$ cat src/rtl/tl_pkg.sv
// Shared types, lamp codes and helpers for the intersection phase sequencer.
package tl_pkg;

  localparam int unsigned STATE_W = 3;
  localparam int unsigned LAMP_W  = 3;
  localparam int unsigned INIT_W  = 3;

  typedef enum logic [STATE_W-1:0] {
    A_GREEN   = 3'd0,
    A_YELLOW  = 3'd1,
    ALL_RED_A = 3'd2,
    B_GREEN   = 3'd3,
    B_YELLOW  = 3'd4,
    ALL_RED_B = 3'd5,
    FLASH     = 3'd6
  } state_e;

  // Lamp codes are {red, yellow, green}
  localparam logic [LAMP_W-1:0] LAMP_RED = 3'b100;
  localparam logic [LAMP_W-1:0] LAMP_YEL = 3'b010;
  localparam logic [LAMP_W-1:0] LAMP_GRN = 3'b001;
  localparam logic [LAMP_W-1:0] LAMP_OFF = 3'b000;

  // Bit positions within the one-hot counter load
  localparam int unsigned GREEN  = 0;
  localparam int unsigned YELLOW = 1;
  localparam int unsigned RED    = 2;

  typedef struct packed {
    logic [LAMP_W-1:0] a;
    logic [LAMP_W-1:0] b;
    logic              walk;
  } lamps_t;

  // Counter load pattern for a state; clearance phases reuse the yellow time.
  function automatic logic [INIT_W-1:0] init_code(state_e s);
    logic [INIT_W-1:0] code;
    code = '0;
    case (s)
      A_GREEN, B_GREEN:                         code[GREEN]  = 1'b1;
      A_YELLOW, B_YELLOW, ALL_RED_A, ALL_RED_B: code[YELLOW] = 1'b1;
      default:                                  code = '0;
    endcase
    return code;
  endfunction

  function automatic lamps_t lamps_for(state_e s, logic flash_ph);
    lamps_t l;
    l = '{a: LAMP_RED, b: LAMP_RED, walk: 1'b0};
    case (s)
      A_GREEN:  l.a = LAMP_GRN;
      A_YELLOW: l.a = LAMP_YEL;
      B_GREEN: begin
        l.b    = LAMP_GRN;
        l.walk = 1'b1;
      end
      B_YELLOW: l.b = LAMP_YEL;
      FLASH: begin
        l.a = flash_ph ? LAMP_YEL : LAMP_OFF;
        l.b = flash_ph ? LAMP_RED : LAMP_OFF;
      end
      default: l = '{a: LAMP_RED, b: LAMP_RED, walk: 1'b0};
    endcase
    return l;
  endfunction

endpackage

$ cat src/rtl/tl_phase_sequencer.sv
// Two-road intersection phase sequencer: drives the shared phase counter
// through load pulses and count enable, and registers the lamp outputs.
module tl_phase_sequencer
  import tl_pkg::*;
#(
  parameter int unsigned pINIT_WIDTH  = 3,
  parameter int unsigned pSTATE_WIDTH = 3
) (
  input  logic                    clk,
  input  logic                    rst,
  input  logic                    tick,
  input  logic                    last,
  input  logic                    b_req,
  input  logic                    ped_req,
  input  logic                    night,
  output logic [pINIT_WIDTH-1:0]  init,
  output logic                    cnt_en,
  output logic [2:0]              a_lights,
  output logic [2:0]              b_lights,
  output logic                    walk,
  output logic [pSTATE_WIDTH-1:0] state
);

  state_e state_q, state_d;
  logic   load_q, load_d;
  logic   ped_pend_q, ped_pend_d;
  logic   flash_ph_q, flash_ph_d;
  lamps_t lamps_q, lamps_d;

  // Next-state, pedestrian latch, flash phase and lamp decode
  always_comb begin
    state_d    = state_q;
    load_d     = 1'b0;
    ped_pend_d = ped_pend_q;
    flash_ph_d = flash_ph_q;

    if (state_q == FLASH) begin
      if (tick) begin
        if (!night) begin
          state_d = ALL_RED_B;
        end else begin
          flash_ph_d = ~flash_ph_q;
        end
      end
      load_d = (state_d != FLASH);
    end else if (!load_q && last) begin
      case (state_q)
        A_GREEN:   state_d = (b_req || ped_pend_q) ? A_YELLOW : A_GREEN;
        A_YELLOW:  state_d = ALL_RED_A;
        ALL_RED_A: state_d = night ? FLASH : B_GREEN;
        B_GREEN:   state_d = B_YELLOW;
        B_YELLOW:  state_d = ALL_RED_B;
        ALL_RED_B: state_d = night ? FLASH : A_GREEN;
        default:   state_d = ALL_RED_B;
      endcase
      // Every phase end re-arms the counter, including A_GREEN re-entry
      load_d = (state_d != FLASH);
    end

    if (state_d inside {B_GREEN, FLASH}) begin
      ped_pend_d = 1'b0;
    end else if (ped_req && !(state_q inside {B_GREEN, FLASH})) begin
      ped_pend_d = 1'b1;
    end

    if (state_d == FLASH && state_q != FLASH) begin
      flash_ph_d = 1'b0;
    end

    lamps_d = lamps_for(state_d, flash_ph_d);
  end

  always_ff @(posedge clk) begin
    if (rst) begin
      state_q    <= ALL_RED_B;
      load_q     <= 1'b1;
      ped_pend_q <= 1'b0;
      flash_ph_q <= 1'b0;
      lamps_q    <= '{a: LAMP_RED, b: LAMP_RED, walk: 1'b0};
    end else begin
      state_q    <= state_d;
      load_q     <= load_d;
      ped_pend_q <= ped_pend_d;
      flash_ph_q <= flash_ph_d;
      lamps_q    <= lamps_d;
    end
  end

  // Counter controls: load pulse on the first cycle of a phase, then follow tick
  always_comb begin
    init   = '0;
    cnt_en = 1'b0;
    if (!rst && state_q != FLASH) begin
      if (load_q) begin
        init = pINIT_WIDTH'(init_code(state_q));
      end else begin
        cnt_en = tick;
      end
    end
  end

  assign a_lights = lamps_q.a;
  assign b_lights = lamps_q.b;
  assign walk     = lamps_q.walk;
  assign state    = pSTATE_WIDTH'(state_q);

endmodule

$ cat config.mk
export PLATFORM = asap7
export DESIGN_NAME = tl_phase_sequencer
export DESIGN_NICKNAME = d
export VERILOG_FILES = /design/src/rtl/tl_pkg.sv /design/src/rtl/tl_phase_sequencer.sv
export SDC_FILE = /design/constraint.sdc
export NUM_CORES = 1
export LEC_CHECK = 0
export BUFFER_PORTS_ARGS = -buffer_cell BUFx4_ASAP7_75t_R
export CORE_AREA = 1 1 7.8 6
export CORNER = WC
export CTS_BUF_LIST = BUFx8_ASAP7_75t_R
export DETAILED_ROUTE_END_ITERATION = 8
export DIE_AREA = 0 0 8.8 7
export HOLD_SLACK_MARGIN = 2.0
export PLACE_DENSITY = 0.64
export SETUP_SLACK_MARGIN = 20.0
export SYNTH_ARGS = -nofsm -noshare
export SYNTH_HDL_FRONTEND = slang
export SYNTH_SLANG_ARGS = --single-unit
export TNS_END_PERCENT = 5
$ cat constraint.sdc
# times in ps, capacitances in fF
create_clock -name clk -period 423 [get_ports clk]
set_clock_uncertainty 20 [all_clocks]
set_input_delay 42.3 -clock clk [delete_from_list [all_inputs] [get_ports clk]]
set_output_delay 42.3 -clock clk [all_outputs]
set_load 3 [all_outputs]
==> results of run 1 <==
-- kinds of logic after synthesis --
group,after synthesis,synth area share [%]
xor+xnor,4,5.251
buf+inv,24,14.44
flops,13,31.03
compound gates,19,17.78
simple gates,39,31.15
other cells,1,0.3580
-- power by group through the flow --
stage	Clock [mW]	Sequential [mW]	Combinational [mW]
detailed placement	0	0.0352	0.0279
finish	0.0285	0.0342	0.0300
floorplan	0	0.0341	0.0226
global placement	0	0.0352	0.0278
global route	0.0301	0.0344	0.0312
CTS	0.0290	0.0342	0.0293
-- cell usage in the layout, fill, tap and decap left out, types with 2 or more instances in the layout --
cell type / n
AND3x1: 3
BUFx6f: 4
XNOR2x2: 3
NAND2x1: 8
AND4x1: 4
AND5x1: 2
BUFx8: 3
DFFHQNx1: 12
OR3x1: 2
OA211x2: 3
OAI21x1: 2
OA21x2: 3
INVx1: 15
BUFx4: 17
AO21x1: 8
INVx2: 2
AND2x2: 5
NOR2x1: 6
BUFx2: 8
-- registers in the layout, summed over array words and instances (netlist names) --
register / flops
a_lights: 3
b_lights: 3
flash_ph_q: 1
load_q: 1
ped_pend_q: 1
state: 3
walk: 1
-- layout make-up --
class,instances,area share [%]
Tap cell,36,6.557
Clock inverter,1,0.2732
Tie cell,1,0.2732
Timing Repair Buffer,30,18.67
Clock buffer,3,3.279
Sequential cell,13,23.77
Inverter,17,5.464
Multi-Input combinational cell,62,41.71
-- metal layers --
layer  share of wire [%]  vias up
M2                    42      447
M3                    45       42
M4                   9.4       13
M5                   3.1        0
M7                     0        -
M6                     0        0
M1                     -      381
-- worst reg2reg max path, stage delays in order, from the launching register on --
cell and delay, ps:
DFFHQNx1 102, BUFx6f 43, BUFx2 39, INVx2 16
OA21x2 33, OA31x2 56, OR4x1 39, AND4x1 46
-- per-stage QoR --
step           TNS (ps)  hold slack (ps)  cells  utilization [%]  instance area [sq um]
2_1_floorplan         0            31.07    100                -                  12.22
3_3_place_gp          0            74.39    156            45.60                  14.96
3_5_place_dp          0            73.75    156            45.60                  14.96
4_1_cts               0            7.856    162            48.22                  15.82
5_1_grt          -2.690            8.417    163            48.80                  16.01
6_report              0            8.068    163            48.80                  16.01
-- how the worst min path moves through the flow --
stage | startpoint | to | slack (ps) | cells after the start
3_5_place_dp | rst | a_lights[2]$_SDFF_PP1_ | 74 | 2
4_1_cts | rst | a_lights[2]$_SDFF_PP1_ | 8 | 2
6_report | rst | a_lights[2]$_SDFF_PP1_ | 8 | 2
5_1_grt | rst | a_lights[2]$_SDFF_PP1_ | 8 | 2
3_3_place_gp | rst | a_lights[2]$_SDFF_PP1_ | 74 | 2
2_1_floorplan | rst | a_lights[2]$_SDFF_PP1_ | 31 | 1
-- what timing repair did --
item	in CTS	in global routing
pin swaps	4	7
hold buffers	0	0
resized for setup	4	4
setup buffers	2	1
endpoints found under the setup margin	6	12
==> impl_results.md, run 1 <==
* Total wire length at roughly 220 microns
* Ys async rst share at 0%
* Die Area at 61.60 sq um
* CTS tree: done
* CP required at around 360 ps
* Post-route ant nets at 0
* Clk buf depth at 2
* R2r endpoint: ped_pend_q$_SDFFE_PP0P_
* Synth cell count leaders: INVx1, DFFHQNx1, NAND2x1
* Area leader, netlist: DFFHQNx1
* Synth warnings at 1
* Iteration-0 DRC Markers at 19
* Reg power frac at approximately 37%
* Count leader, synth: INVx1
* Reg2reg setup slack at 10 ps
* Nets@finish at between 100 and 150
* Total grt overflow at 0
* Hold crit path type: in2reg
* Crit path cell chain: BUFx6f > AND2x4 > XNOR2x2 > NAND2x1 > INVx1 > BUFx6f
* Area of the mapped netlist at 12.22 sq um
* Worst Path Buf+Inv at 3
* M3 GRT Util at roughly 8.5%
* Overall power at between 90 and 100 uW
* Clock root buffer: BUFx8
* GR Layer Usage M4 at under 10%
* Post-Syn Area per Cell at approximately 0.12 sq um
* CP delay by family, top: flip-flops
* Slew Viols, Final at 0
* Tmin final at slightly above 400 ps
* R2r worst-path depth at 7
* WP depth at 6
* Reg clk slew, reported paths at approximately 18 ps
* Clk sink count at 13
* H-tree levels at 1
* Gr usage total at 4.744%
* Antenna cells at 0
* Max VDD drop at 1864 uV
* Slew @ Worst Pin at 117.0 ps
* Achievable Freq at 2407 MHz
* Vias in the first global route at roughly 860
* Reg-to-reg startpoint: state[2]$_SDFF_PP1_
* Starting Density at 37.24%
* Switching share of power at about 28%
* Synth top area share at 31.03%
* DR WL/cell at about 1.4 microns
* Startpoint Class: register
* WL M4 at ~21 microns
* Status: completed
* Post-DP HPWL at 180 microns
* Area of the multi-input gates at between 6 and 7 sq um
* Post-synthesis sequential area ratio at 31.03%
* Combinational Power Share at between 30% and 40%
* Switch Pwr at between 20 and 30 uW
* Max cap viols at 0
* M2 Use GR at between 10% and 20%
* Wire length on M2 at 94 microns
* Relative slew slack at between 60% and 70%
* Routed wire length on M3 at just over 100 microns
* Fin crit share at between 90% and 100%
* Worst Path Max Fanout at 5
* # rows at 18
* CP most frequent cell: BUFx6f
* Setup crit end: init[1]
* GP Congestion at between 0.4 and 0.5
* Routed vias/inst at roughly 5.4
* Final setup margin at ~7.6 ps
* Port Buffers at 19
* Reg area at 3.805 sq um
* Synth Flop Type: DFFHQNx1
* # IOs at 21
* Mapped Nets at about 110
* Largest net degree at the start of global routing at 11
* CP max stage delay at between 100 and 150 ps
* Top Usage Layer GRT: M2
* Core area at around 33 sq um
* Top cells by area, synth: DFFHQNx1, NAND2x1, AO21x1
* CP arrival at ~350 ps
* Distinct cells, synth at 33
* Final hold violations at 0
* Dpl ws at 12.05 ps
* Power per Cell Area at 5792 nW/um^2
* RSZ-0062 raised after global routing: yes
* Slowest CP cell: DFFHQNx1
* Int Power at 66.74 uW
* Via count at roughly 880
* Share of layout cells above drive strength 1 at between 40% and 50%
* P&R area growth vs syn at 31.03%
* Clk pwr share at a little under a third
* CTS buffer count at 3
* Skew-Pair Late Insertion Delay at 61 ps
* Post-synthesis register bit count at 13
* Worst setup path category: reg2out
* Critical path capture point type: output pin
* Chip width at around 9 microns
* Drt pass-1 iters at 2
* P_leak at 227.3 nW
* Die Y at roughly 7 microns
* Drt drc at 0
* Setup violations, final at 0
* Mapped Cells at 100
* CP Launch Point: state[2]$_SDFF_PP1_
* First-pass GRT wire length at 375 microns
* Fillcell total at 161
(Power assumes the default switching activity.)
==> run 2: changes to the inputs <==
--- a/config.mk
+++ b/config.mk
@@ -6,14 +6,16 @@
 export NUM_CORES = 1
 export LEC_CHECK = 0
 export BUFFER_PORTS_ARGS = -buffer_cell BUFx4_ASAP7_75t_R
-export CORE_AREA = 1 1 7.8 6
+export CELL_PAD_IN_SITES_DETAIL_PLACEMENT = 0
+export CELL_PAD_IN_SITES_GLOBAL_PLACEMENT = 2
+export CORE_AREA = 1 1 8.2 6.3
 export CORNER = WC
 export CTS_BUF_LIST = BUFx8_ASAP7_75t_R
 export DETAILED_ROUTE_END_ITERATION = 8
-export DIE_AREA = 0 0 8.8 7
+export DIE_AREA = 0 0 9.2 7.3
 export HOLD_SLACK_MARGIN = 2.0
-export PLACE_DENSITY = 0.64
-export SETUP_SLACK_MARGIN = 20.0
+export PLACE_DENSITY = 0.83
+export SETUP_SLACK_MARGIN = 50.0
 export SYNTH_ARGS = -nofsm -noshare
 export SYNTH_HDL_FRONTEND = slang
 export SYNTH_SLANG_ARGS = --single-unit
==> impl_results.md, run 2 (synthesis results as in run 1) <==
* Status: completed
* Chip width at roughly 9.2 microns
* Clk buf depth at 2
* Hold crit path type: in2reg
* Core area at 36.57 sq um
* Via count at roughly 940
* Slowest CP cell: DFFHQNx2
* Relative slew slack at approximately 60%
* Top Usage Layer GRT: M2
* Gr usage total at about 4.5%
* Final hold violations at 0
* Clock root buffer: BUFx8
* CP arrival at ~450 ps
* Commonest non-fill, non-tap cell in the layout: BUFx4
* Worst Path Buf+Inv at 1
* DR WL/cell at between 1 and 1.5 microns
* Overall power at between 90 and 100 uW
* Post-DP HPWL at 175.5 microns
* Final instance area at approximately 17 sq um
* Achievable Freq at 2414 MHz
* CTS tree: done
* # rows at 19
* Routed vias/inst at about 5.4
* Die Y at about 7.3 microns
* Drt pass-1 iters at 2
* Power per Cell Area at between 5000 and 6000 nW/um^2
* Critical path capture point type: register
* Final core occ at about 46%
* WHS at roughly 8.9 ps
* Antenna cells at 0
* Total wire length at roughly 230 microns
* Dpl ws at between 10 and 15 ps
* Reg area at 3.805 sq um
* CTS buffer count at 3
* Largest net degree at the start of global routing at 11
* CP delay by family, top: compound AO/OA/AOI/OAI gates
* Slew Viols, Final at 0
* First-pass GRT wire length at between 300 and 400 microns
* Skew-Pair Late Insertion Delay at just over 60 ps
* Die Area at 67.16 sq um
* Reg clk slew, reported paths at around 18 ps
* Fin Setup TNS at 0 ps
* GP Congestion at about 0.47
* Tmin final at between 400 and 500 ps
* Port Buffers at 19
* Setup violations, final at 0
* P_leak at 249.4 nW
* Vias in the first global route at between 900 and 1000
* CP most frequent cell: OA211x2
* Fillcell total at 191
* Worst Path Max Fanout at 8
* Startpoint Class: register
* Area of the multi-input gates at roughly 6.7 sq um
* CP required at 457 ps
* Worst setup path category: reg2reg
* Finished Layout Cells at between 150 and 200
* GR Layer Usage M4 at 2.825%
* Starting Density at about a third
* RSZ-0062 raised after global routing: yes
* H-tree levels at 1
* Fin crit share at between 90% and 100%
* Inst Count DP at 160
* Nets@finish at ~140
* Post-route ant nets at 0
* M3 GRT Util at 8.379%
* Final setup margin at ~8.8 ps
* # IOs at 21
* CP max stage delay at approximately 110 ps
* Slew @ Worst Pin at ~120 ps
* M2 Use GR at 9.761%
* Share of layout cells above drive strength 1 at between 50% and 60%
* Most frequent cells in the layout: BUFx4, INVx1, BUFx2
* P&R area growth vs syn at 38.31%
* Max VDD drop at 1872 uV
* Max cap viols at 0
* Iteration-0 DRC Markers at 7
* Total grt overflow at 0
* Post-DP Area at approximately 15 sq um
* Clk sink count at 13
* Drt drc at 0
* Crit path cell chain: BUFx6f > AND2x4 > OA211x2 > OA31x2 > OR3x1 > OA211x2
==> run 2: cell types whose count changed in the layout (fill, tap and decap cells not counted), sizes merged <==
cell	before	now
BUF	33	42
==> run 2: layout make-up <==
type | count | share of cell area [%]
clock buffers | 3 | 3.106
multi-input cells | 62 | 39.86
well taps | 38 | 6.557
clock inverters | 1 | 0.2588
inverters | 17 | 5.091
repair buffers | 39 | 22.35
tie cells | 1 | 0.2588
flip-flops and latches | 13 | 22.52
==> run 2: final timing paths <==
path | startpoint | endpoint | slack [ps] | cells past startpoint
max | state[2]$_SDFF_PP1_ | flash_ph_q$_SDFF_PP0_ | 9 | 6
min | rst | a_lights[2]$_SDFF_PP1_ | 9 | 2
max reg2reg | state[2]$_SDFF_PP1_ | flash_ph_q$_SDFF_PP0_ | 9 | 6
min reg2reg | ped_pend_q$_SDFFE_PP0P_ | ped_pend_q$_SDFFE_PP0P_ | 100 | 3
==> run 2: per-layer routing <==
metal  part of all wire (%)  wire, microns  vias up
M7                        0              0        -
M6                        0              0        0
M5                      3.5              8        0
M4                      9.2             21       11
M3                       45            102       38
M2                       42             96      487
M1                        -              -      399
==> run 2: power by group <==
part / internal, mW / leakage [nW] / switching (mW)
combinational: 0.0171 / 201 / 0.0151
clock: 0.0191 / 10.3 / 0.00948
sequential: 0.0325 / 38.4 / 0.00155
total: 0.0688 / 249 / 0.0262
==> run 2: what timing repair did <==
item / 4_1_cts / 5_1_grt
endpoints found under the setup margin: 15 / 15
setup buffers: 8 / 2
pin swaps: 5 / 2
endpoints found under the hold margin: 0 / 0
hold buffers: 0 / 0
gates resized for setup: 8 / 2
==> run 3: changes to the inputs <==
--- a/config.mk
+++ b/config.mk
@@ -5,6 +5,7 @@
 export SDC_FILE = /design/constraint.sdc
 export NUM_CORES = 1
 export LEC_CHECK = 0
+export ABC_AREA = 1
 export BUFFER_PORTS_ARGS = -buffer_cell BUFx4_ASAP7_75t_R
 export CELL_PAD_IN_SITES_DETAIL_PLACEMENT = 0
 export CELL_PAD_IN_SITES_GLOBAL_PLACEMENT = 2
@@ -14,8 +15,8 @@
 export DETAILED_ROUTE_END_ITERATION = 8
 export DIE_AREA = 0 0 9.2 7.3
 export HOLD_SLACK_MARGIN = 2.0
-export PLACE_DENSITY = 0.83
-export SETUP_SLACK_MARGIN = 50.0
+export PLACE_DENSITY = 0.84
+export SETUP_SLACK_MARGIN = 20.0
 export SYNTH_ARGS = -nofsm -noshare
 export SYNTH_HDL_FRONTEND = slang
 export SYNTH_SLANG_ARGS = --single-unit
==> impl_results.md, run 3 <==
* Hold crit path type: in2reg
* Routed vias/inst at between 4 and 5
* Post-Syn Area per Cell at 0.1218 sq um
* Die Y at roughly 7.3 microns
* Startpoint Class: register
* Most frequent cells in the layout: INVx1, BUFx2, BUFx4
* Post-synthesis sequential area ratio at a little over 30%
* Failing checks: setup timing
* DR WL/cell at between 1 and 1.5 microns
* Synth Flop Type: DFFHQNx1
* Final instance area at 18.27 sq um
* Max cap viols at 0
* Fin crit share at 100.8%
* Drt drc at 0
* Starting Density at between 30 and 40%
* Power per Cell Area at between 5000 and 6000 nW/um^2
* Post-DP HPWL at approximately 170 microns
* # rows at 19
* CP required at approximately 360 ps
* Tmin final at between 400 and 500 ps
* Die Area at between 60 and 70 sq um
* Mapped Cells at between 100 and 150
* GP Congestion at about 0.46
* Relative slew slack at just over 70%
* First-pass GRT wire length at approximately 380 microns
* Gr usage total at 4.475%
* Share of layout cells above drive strength 1 at roughly 50%
* Chip width at just over 9 microns
* Iteration-0 DRC Markers at 8
* P_leak at 264.0 nW
* Top cells by area, synth: DFFHQNx1, OAI21x1, NAND2x1
* # IOs at 21
* Clk sink count at 13
* Post-DP Area at approximately 16 sq um
* RSZ-0062 raised after global routing: yes
* Area of the mapped netlist at 12.31 sq um
* Distinct cells, synth at 26
* Critical path capture point type: output pin
* Final setup margin at -3.401 ps
* Slew Viols, Final at 0
* Commonest non-fill, non-tap cell in the layout: INVx1
* Reg clk slew, reported paths at about 18 ps
* H-tree levels at 1
* Post-synthesis register bit count at 13
* Ys async rst share at 0%
* Mapped Nets at between 100 and 150
* CTS buffer count at 3
* Nets@finish at between 150 and 200
* Fin Setup TNS at -5.935 ps
* Worst setup path category: reg2out
* Skew-Pair Late Insertion Delay at around 61 ps
* Drt pass-1 iters at 2
* Worst Path Max Fanout at 4
* Synth warnings at 1
* Final hold violations at 0
* CTS tree: done
* CP arrival at around 360 ps
* Status: finished, violations left
* Clock root buffer: BUFx8
* Clk buf depth at 2
* Via count at 905
* Post-route ant nets at 0
* Port Buffers at 19
* Area leader, netlist: DFFHQNx1
* Synth cell count leaders: INVx1, DFFHQNx1, NAND2x1, NOR2x1, OAI21x1
* Achievable Freq at roughly 2300 MHz
* Vias in the first global route at 900
* Total grt overflow at 0
* Antenna cells at 0
* P&R area growth vs syn at 48.45%
* Slew @ Worst Pin at between 90 and 100 ps
* Synth top area share at between 30% and 40%
* Largest net degree at the start of global routing at 10
* Setup violations, final at 3
* Total wire length at between 200 and 250 microns
* Core area at 36.57 sq um
* Count leader, synth: INVx1
* Max VDD drop at 1082 uV
==> run 3: metrics by stage <==
step	total power, mW	std cells	util, %	hold slack [ps]	setup slack [ps]
2_1_floorplan	0.05327	101	-	17.18	10.31
6_report	0.09319	185	49.96	12.04	-3.401
3_3_place_gp	0.05952	165	42.54	54.05	-6.666
5_1_grt	0.09623	185	49.96	13.61	-11.35
3_5_place_dp	0.05949	165	42.54	54.53	-11.87
4_1_cts	0.09111	179	47.61	12.56	-2.978
==> run 3: path summary, 6_finish.rpt <==
check	start	cells past startpoint	slack (ps)	endpoint
worst min register to register	ped_pend_q$_SDFFE_PP0P_	4	107	ped_pend_q$_SDFFE_PP0P_
worst max register to register	state[2]$_SDFF_PP1_	8	-1	a_lights[1]$_SDFF_PP0_
worst max-delay path	state[1]$_SDFF_PP0_	7	-3	init[0]
worst min-delay path	rst	3	12	flash_ph_q$_SDFF_PP0_
==> run 3: cells by family after synthesis <==
group / share of synthesized area, %
AND/OR/NAND/NOR: 33.41
other: 0.3555
AO/OA/AOI/OAI: 16.35
flip-flops: 30.81
XOR/XNOR: 2.607
buffers and inverters: 16.47
==> run 3: critical path: stages (launching register included) <==
cell,delay [ps]
DFFHQNx1,78
BUFx6f,39
BUFx6f,28
XOR2x2,45
BUFx3,30
NOR2x1,14
AND3x1,39
BUFx6f,28
==> run 3: where the power goes <==
group / internal [mW] / switching, mW / leakage (nW)
Combinational: 0.0160 / 0.0160 / 216
Sequential: 0.0315 / 0.000907 / 37.5
Clock: 0.0191 / 0.00942 / 10.3
Total: 0.0666 / 0.0263 / 264
==> run 3: layout make-up <==
cell class,instances,area [sq um]
multi-input cells,61,6.984
clock inverters,1,0.04374
clock buffers,3,0.5249
well taps,38,1.108
flip-flops and latches,13,3.791
inverters,21,1.166
repair buffers,47,4.607
fillers,187,18.30
tie cells,1,0.04374
==> run 3: repair_timing <==
action / 4_1_cts / 5_1_grt
setup buffers: 9 / 6
pin swaps: 5 / 9
endpoints found under the hold margin: 1 / 0
gates resized for setup: 19 / 6
hold buffers: 1 / 0
setup endpoints to repair: 10 / 12
==> run 3: layer usage <==
layer | wire length [microns] | track usage [%]
M7 | 0 | 0
M6 | 0 | 0
M5 | 7 | 1.557
M4 | 20 | 2.704
M2 | 93 | 9.734
M3 | 97 | 7.980
